File: src/rtl/prio_arbiter.sv
// prio_arbiter: registered fixed-priority or round-robin arbiter with pending register and valid/ready grant output
module prio_arbiter #(
  parameter int N = 8,
  parameter int W = $clog2(N),
  parameter int MODE = 0,
  parameter int STICKY = 1
) (
  input  logic         clk,
  input  logic         rst,
  input  logic [N-1:0] req,
  input  logic         clr,
  output logic [W-1:0] out_idx,
  output logic         out_vld,
  input  logic         out_rdy,
  output logic [N-1:0] pend,
  output logic         none
);
  logic [W-1:0] ptr;
  logic [W-1:0] sel;
  logic [N-1:0] mask;
  logic         load;
  logic         any;
  assign any  = |pend;
  assign none = ~any;
  assign load = ~out_vld | out_rdy;
  assign mask = (load && any) ? (N'(1) << sel) : '0;
  always_comb begin
    sel = '0;
    for (int i = 0; i < N; i++) if (pend[i]) sel = W'(i);
    if (MODE == 1) for (int i = 0; i < N; i++) if (pend[i] && W'(i) <= ptr) sel = W'(i);
  end
  always_ff @(posedge clk) begin
    if (rst) begin
      pend    <= '0;
      out_vld <= 1'b0;
      out_idx <= '0;
      ptr     <= W'(N - 1);
    end else if (clr) begin
      pend    <= '0;
      out_vld <= 1'b0;
    end else begin
      pend <= (STICKY != 0) ? ((pend & ~mask) | req) : req;
      if (load) begin
        out_vld <= any;
        if (any) out_idx <= sel;
        if (any && MODE == 1) ptr <= (sel == '0) ? W'(N - 1) : sel - 1'b1;
      end
    end
  end
endmodule
File: config.mk
export PLATFORM = asap7
export DESIGN_NAME = prio_arbiter
export DESIGN_NICKNAME = d
export VERILOG_FILES = /design/src/rtl/prio_arbiter.sv
export SDC_FILE = /design/constraint.sdc
export NUM_CORES = 1
export LEC_CHECK = 0
export ABC_AREA = 0
export BUFFER_PORTS_ARGS = -buffer_cell BUFx4_ASAP7_75t_R
export CORE_MARGIN = 1.2
export CORE_UTILIZATION = 30
export CORNER = BC
export CTS_CLUSTER_SIZE = 16
export DETAILED_ROUTE_END_ITERATION = 10
export SYNTH_ARGS = -nofsm -noshare
export SYNTH_HDL_FRONTEND = slang
export SYNTH_SLANG_ARGS = --single-unit
File: constraint.sdc
# times in ps, capacitances in fF
create_clock -name clk -period 200 [get_ports clk]
set_input_delay 20 -clock clk [delete_from_list [all_inputs] [get_ports clk]]
set_output_delay 20 -clock clk [all_outputs]
set_load 2 [all_outputs]
==> flow_summary.toml, run 1 <==
[status]
status = "completed"

[detailed_routing]
drt-initial-drc-count = 23
wl_per_cell_um = 1.31
antenna_left = 0
route.m3.wl_um = 75
top_layer = "M5"
avgViaCountPerCell = 5.10
drt-m2-wl_um = 73
dr.pass1.iters = 2
finalWirelength_um = 182
vias = 709
routed-wl-m4_um = 14
drc = 0

[timing]
finalMaxSlewViolations = 0
relSlewSlack = 0.852
tns_ps = 0
tightestPinTransition_ps = 47.2
fin_crit_ps = 171
max_freq_mhz = 5850
rsz0062_at_grt = "no"
clock_skew_ps = 1.73
hold_violations = 0
period_share = 0.855
setup_viol = 0

[clocking]
insertion_delay_ps = 30
clk_pin_slew_ps = 16
htree_levels = 1
clockRootBuffer = "BUFx2"
cts_tree = "built"
cts_buffers = 3
cts_buffer_depth = 2
cts_resized = 0
clock_sinks = 12
cts_setup_buffers = 0

[setup_path]
worstSetupPathType = "reg2out"
crit_buf_inv = 1
path_cells = "AND4x1 -> AND2x2 -> BUFx4"
start_kind = "register"
regToRegStartpoint = "pend[4]"
crit_family = "flip-flops"
crit_path_end_kind = "output port"
r2r_end = "out_idx[1]"
crit_required_ps = 180
crit_fanout = 6
reg2regPathDepth = 4
crit_slowest_cell = "DFFHQNx1"
cp_data_arrival_time_ps = 151
slowest_delay_ps = 52
ff2ff_setup_slack_ps = 47

[logic_synthesis]
async_flop_share = 0
synth_cells = 73
postSynthRegisterBits = 12
syn-num-nets = 85
yosysWarningCount = 1
synth_top_area_cell = "DFFHQNx1"
ys_seq_area_frac = 0.395
synth_top_area_frac = 0.395
synth_area_um2 = 8.85
synthDistinctLibCells = 22
synth_ff_type = "DFFHQNx1"
synthTopCellsByArea = "DFFHQNx1 (40%), OA21x2 (12%), INVx1 (7.9%), NOR2x1 (4.9%), NAND2x1 (4.0%)"
synth.avg_cell_area_um2 = 0.121

[floorplan]
start_util = 0.323
rows = 19
die_h_um = 7.83
chipWidth_um = 7.83
core_um2 = 27.4
ios = 25
die-area_um2 = 61.3

[place]
dp_cells = 135
dpl.hpwl_um = 153
place.gp.congestion = 0.450
place_area_um2 = 12.3
port-buffer-count = 24

[job]
maxCapViolCount = 0

[hold_path]
holdPathEnd = "out_vld"
hp-class = "in2reg"
min_from = "clr"
worstHoldPathCells = 2

[cells_and_area]
fin_cells = 139
fin_area_um2 = 12.6
drive_above_1_share = 0.495
antennaDiodeCount = 0
nets = 115
post-route-util = 0.461
area_growth_pct = 42.8

[pwr]
powerDensity_nw_per_um2 = 16800
leakage_nw = 7.55
total_power_uw = 212
peakVddDrop_v = 0.00694

[grt]
grt_pass1_wl_um = 300
grt_max_degree = 10
grt_overflow_total = 0
grtUsageTotal = 0.0395
first_global_vias = 726
==> synth_stat cells (2+ instances only) <==
| cell | number |
|---|---|
| AND2x2 | 3 |
| NAND2x1 | 4 |
| INVx1 | 16 |
| OA211x2 | 3 |
| AND4x1 | 2 |
| OA21x2 | 10 |
| AO21x1 | 2 |
| OR3x1 | 3 |
| OAI21x1 | 2 |
| DFFHQNx1 | 12 |
| NOR2x1 | 5 |
==> final cells by class <==
type                    instances  area [um^2]
clock buffers                   3        0.219
well taps                      38         1.11
multi-input cells              44         4.51
fillers                       147         14.8
inverters                      16        0.700
repair buffers                 26         2.61
flip-flops and latches         12         3.50
==> cells in the final DEF (no fill, tap or decap) <==
master / n
AND3x2: 1
AND5x1: 1
AND4x1: 2
AOI21x1: 1
OA211x2: 3
AO221x2: 1
BUFx4: 24
NAND2x1: 4
AND4x2: 1
BUFx2: 4
OA21x2: 10
AND2x2: 3
AO21x1: 2
AOI211x1: 1
OAI21x1: 2
OR2x2: 1
INVx1: 16
OR3x1: 3
AND3x1: 1
NOR2x1: 5
BUFx3: 1
AO33x2: 1
OR4x1: 1
DFFHQNx1: 12
==> flip-flops by register name, indices dropped and copies added (netlist names) <==
| signal | cells |
|---|---|
| out_idx | 3 |
| out_vld | 1 |
| pend | 8 |
==> stage by stage <==
| stage | worst slack (ps) | hold WS [ps] |
|---|---|---|
| 2_1_floorplan | 47.0 | 15.3 |
| 5_1_grt | 24.0 | 0.314 |
| 6_report | 29.0 | 2.45 |
| 3_3_place_gp | 45.7 | 34.1 |
| 4_1_cts | 28.3 | 0.615 |
| 3_5_place_dp | 43.5 | 33.7 |
==> layer usage <==
layer | vias to the layer above | GRT usage
M7 | - | 0
M6 | 0 | 0
M5 | 0 | 0.0290
M4 | 17 | 0.0186
M3 | 28 | 0.0702
M2 | 360 | 0.0785
M1 | 304 | -
==> worst max-delay path by stage <==
| stage | from | to | slack [ps] | cells past startpoint |
|---|---|---|---|---|
| after floorplan | pend[5] | out_idx[1] | 47 | 5 |
| after global placement | pend[3] | out_idx[1] | 46 | 4 |
| after detailed placement | pend[4] | out_idx[1] | 43 | 4 |
| after CTS | pend[4] | none | 28 | 3 |
| after global routing | pend[4] | none | 24 | 3 |
| final | pend[4] | none | 29 | 3 |
==> cell families (layout without fill, tap and decap cells) <==
family | count (synthesis) | count (layout) | share of synthesized area
compound gates | 21 | 21 | 0.269
flops | 12 | 12 | 0.395
simple gates | 23 | 23 | 0.241
buf+inv | 17 | 45 | 0.0956
==> where the power goes <==
group / switching, mW / leakage, nW / total [mW] / internal, mW
Sequential: 0.00543 / 1.95 / 0.103 / 0.0974
Clock: 0.0280 / 0.130 / 0.0483 / 0.0203
Combinational: 0.0255 / 5.48 / 0.0613 / 0.0357
==> what timing repair did <==
| action | in CTS | in global routing |
|---|---|---|
| endpoints found under the setup margin | 0 | 0 |
| hold endpoints to repair | 0 | 1 |
| hold buffers | 0 | 1 |
Note: power is estimated with default switching activity, not from simulation.
==> inputs of run 2 (changes only) <==
--- a/config.mk
+++ b/config.mk
@@ -7,6 +7,7 @@
 export LEC_CHECK = 0
 export ABC_AREA = 0
 export BUFFER_PORTS_ARGS = -buffer_cell BUFx4_ASAP7_75t_R
+export CORE_ASPECT_RATIO = 1.1
 export CORE_MARGIN = 1.2
 export CORE_UTILIZATION = 30
 export CORNER = BC
==> constraint.sdc (replaced) <==
# times in ps, capacitances in fF
create_clock -name clk -period 210 [get_ports clk]
set_input_delay 21 -clock clk [delete_from_list [all_inputs] [get_ports clk]]
set_output_delay 21 -clock clk [all_outputs]
set_load 2 [all_outputs]
==> run 2 against run 1 <==
Effect of this change: worst hold slack got worse by 1.1 ps; global-route usage increased by 0.18 points; critical path depth unchanged; non-clock buffer count decreased by 1; core utilization decreased by 0.51 points; flip-flop and latch count unchanged; sequential power decreased by 5%; largest cell class unchanged; largest power group unchanged.
==> flow_summary.toml, run 2 (synthesis gave the netlist of run 1 again) <==
[status]
status = "completed"

[cells_and_area]
top_register = "pend"
largestRegisters = "pend (8), out_idx (3), out_vld (1)"
largest_register_ffs = 8
drive_above_1_share = 0.490
post-route-util = 0.456
final_common_cell = "BUFx4"
layout_common_cells = "BUFx4 (24), INVx1 (16), DFFHQNx1 (12), OA21x2 (10), NOR2x1 (5)"
nets = 114
area_growth_pct = 42.7
fin_cells = 140
antennaDiodeCount = 0

[clocking]
cts.hold.buffers_added = 0
clock_sinks = 12
cts_buffer_depth = 2
clockRootBuffer = "BUFx2"
cts_tree = "built"
clk_pin_slew_ps = 16
cts_buffers = 3
cts_setup_buffers = 0
insertion_delay_ps = 30
cts_resized = 0
htree_levels = 1

[grt]
grt_pass1_wl_um = 323
first_global_vias = 748
grt_max_degree = 10
grt_overflow_total = 0
grtUsageTotal = 0.0413

[hold_path]
hp-class = "in2reg"
worstHoldPathCells = 2
holdPathEnd = "out_vld"
min_from = "rst"

[place]
port-buffer-count = 24
place.gp.congestion = 0.451
dp_cells = 137
dpl.hpwl_um = 156

[setup_path]
slowest_delay_ps = 51
path_cells = "AND4x1 -> AND2x2 -> BUFx4"
crit_required_ps = 189
crit_fanout = 6
regToRegStartpoint = "pend[4]"
crit_buf_inv = 1
crit_family = "flip-flops"
crit_slowest_cell = "DFFHQNx1"
cp_data_arrival_time_ps = 151
crit_path_end_kind = "output port"
ff2ff_setup_slack_ps = 59
reg2regPathDepth = 4
r2r_end = "out_idx[1]"
worstSetupPathType = "reg2out"
start_kind = "register"

[timing]
setup_viol = 0
relSlewSlack = 0.851
tns_ps = 0
finalMaxSlewViolations = 0
rsz0062_at_grt = "no"
max_freq_mhz = 5810
period_share = 0.819
fin_crit_ps = 172
timing.hold.ws_ps = 1.36
clock_skew_ps = 1.48
tightestPinTransition_ps = 47.5
hold_violations = 0

[detailed_routing]
drt-initial-drc-count = 8
drt-m2-wl_um = 72
routed-wl-m4_um = 16
route.m3.wl_um = 85
antenna_left = 0
dr.pass1.iters = 2
avgViaCountPerCell = 5.20
finalWirelength_um = 187
vias = 728
drc = 0
wl_per_cell_um = 1.34

[floorplan]
chipWidth_um = 7.58
start_util = 0.319
ios = 25
rows = 20
core_um2 = 27.7
die_h_um = 8.10
die-area_um2 = 61.4

[pwr]
peakVddDrop_v = 0.00502
powerDensity_nw_per_um2 = 16100
total_power_uw = 203
leakage_nw = 7.51

[job]
maxCapViolCount = 0
run 2: changes by cell type in the layout (fill, tap and decap cells not counted), sizes merged:
cell | previous run | this run
BUF | 29 | 28
run 2: metrics by stage:
step	instance area, um^2	worst slack [ps]
6_report	12.6	37.9
5_1_grt	12.6	32.7
4_1_cts	12.6	37.2
3_5_place_dp	12.4	53.9
3_3_place_gp	12.4	55.7
2_1_floorplan	8.85	57.0
run 2: area by class of cell:
cell class              instances  area, um^2
clock buffers                   3       0.219
fillers                       157        15.1
inverters                      16       0.700
multi-input cells              44        4.51
flip-flops and latches         12        3.50
well taps                      40        1.17
repair buffers                 25        2.54
run 2: power by group:
part	switching, mW	internal, mW	total [mW]
clock network	0.0279	0.0193	0.0472
logic	0.0244	0.0337	0.0581
registers	0.00520	0.0927	0.0979
run 2: worst register-to-register path, delay by kind of cell, from the launching register on:
family / cells / stage delay [ps]
AND/OR/NAND/NOR: 3 / 66
flip-flops: 1 / 51
AO/OA/AOI/OAI: 1 / 29
run 2: layer usage:
| metal | global-route usage | vias up | share of wire |
|---|---|---|---|
| M1 | - | 302 | - |
| M2 | 0.0799 | 373 | 0.39 |
| M3 | 0.0773 | 36 | 0.45 |
| M4 | 0.0227 | 17 | 0.086 |
| M5 | 0.0243 | 0 | 0.070 |
| M6 | 0 | 0 | 0 |
| M7 | 0 | - | 0 |
run 2: how the worst max path moves through the flow:
stage | from | endpoint | slack [ps] | depth (start not counted)
6_report | pend[4] | none | 38 | 3
5_1_grt | pend[4] | none | 33 | 3
3_5_place_dp | pend[4] | out_idx[1] | 54 | 4
4_1_cts | pend[4] | none | 37 | 3
3_3_place_gp | pend[4] | out_idx[1] | 56 | 4
2_1_floorplan | pend[5] | out_idx[1] | 57 | 5
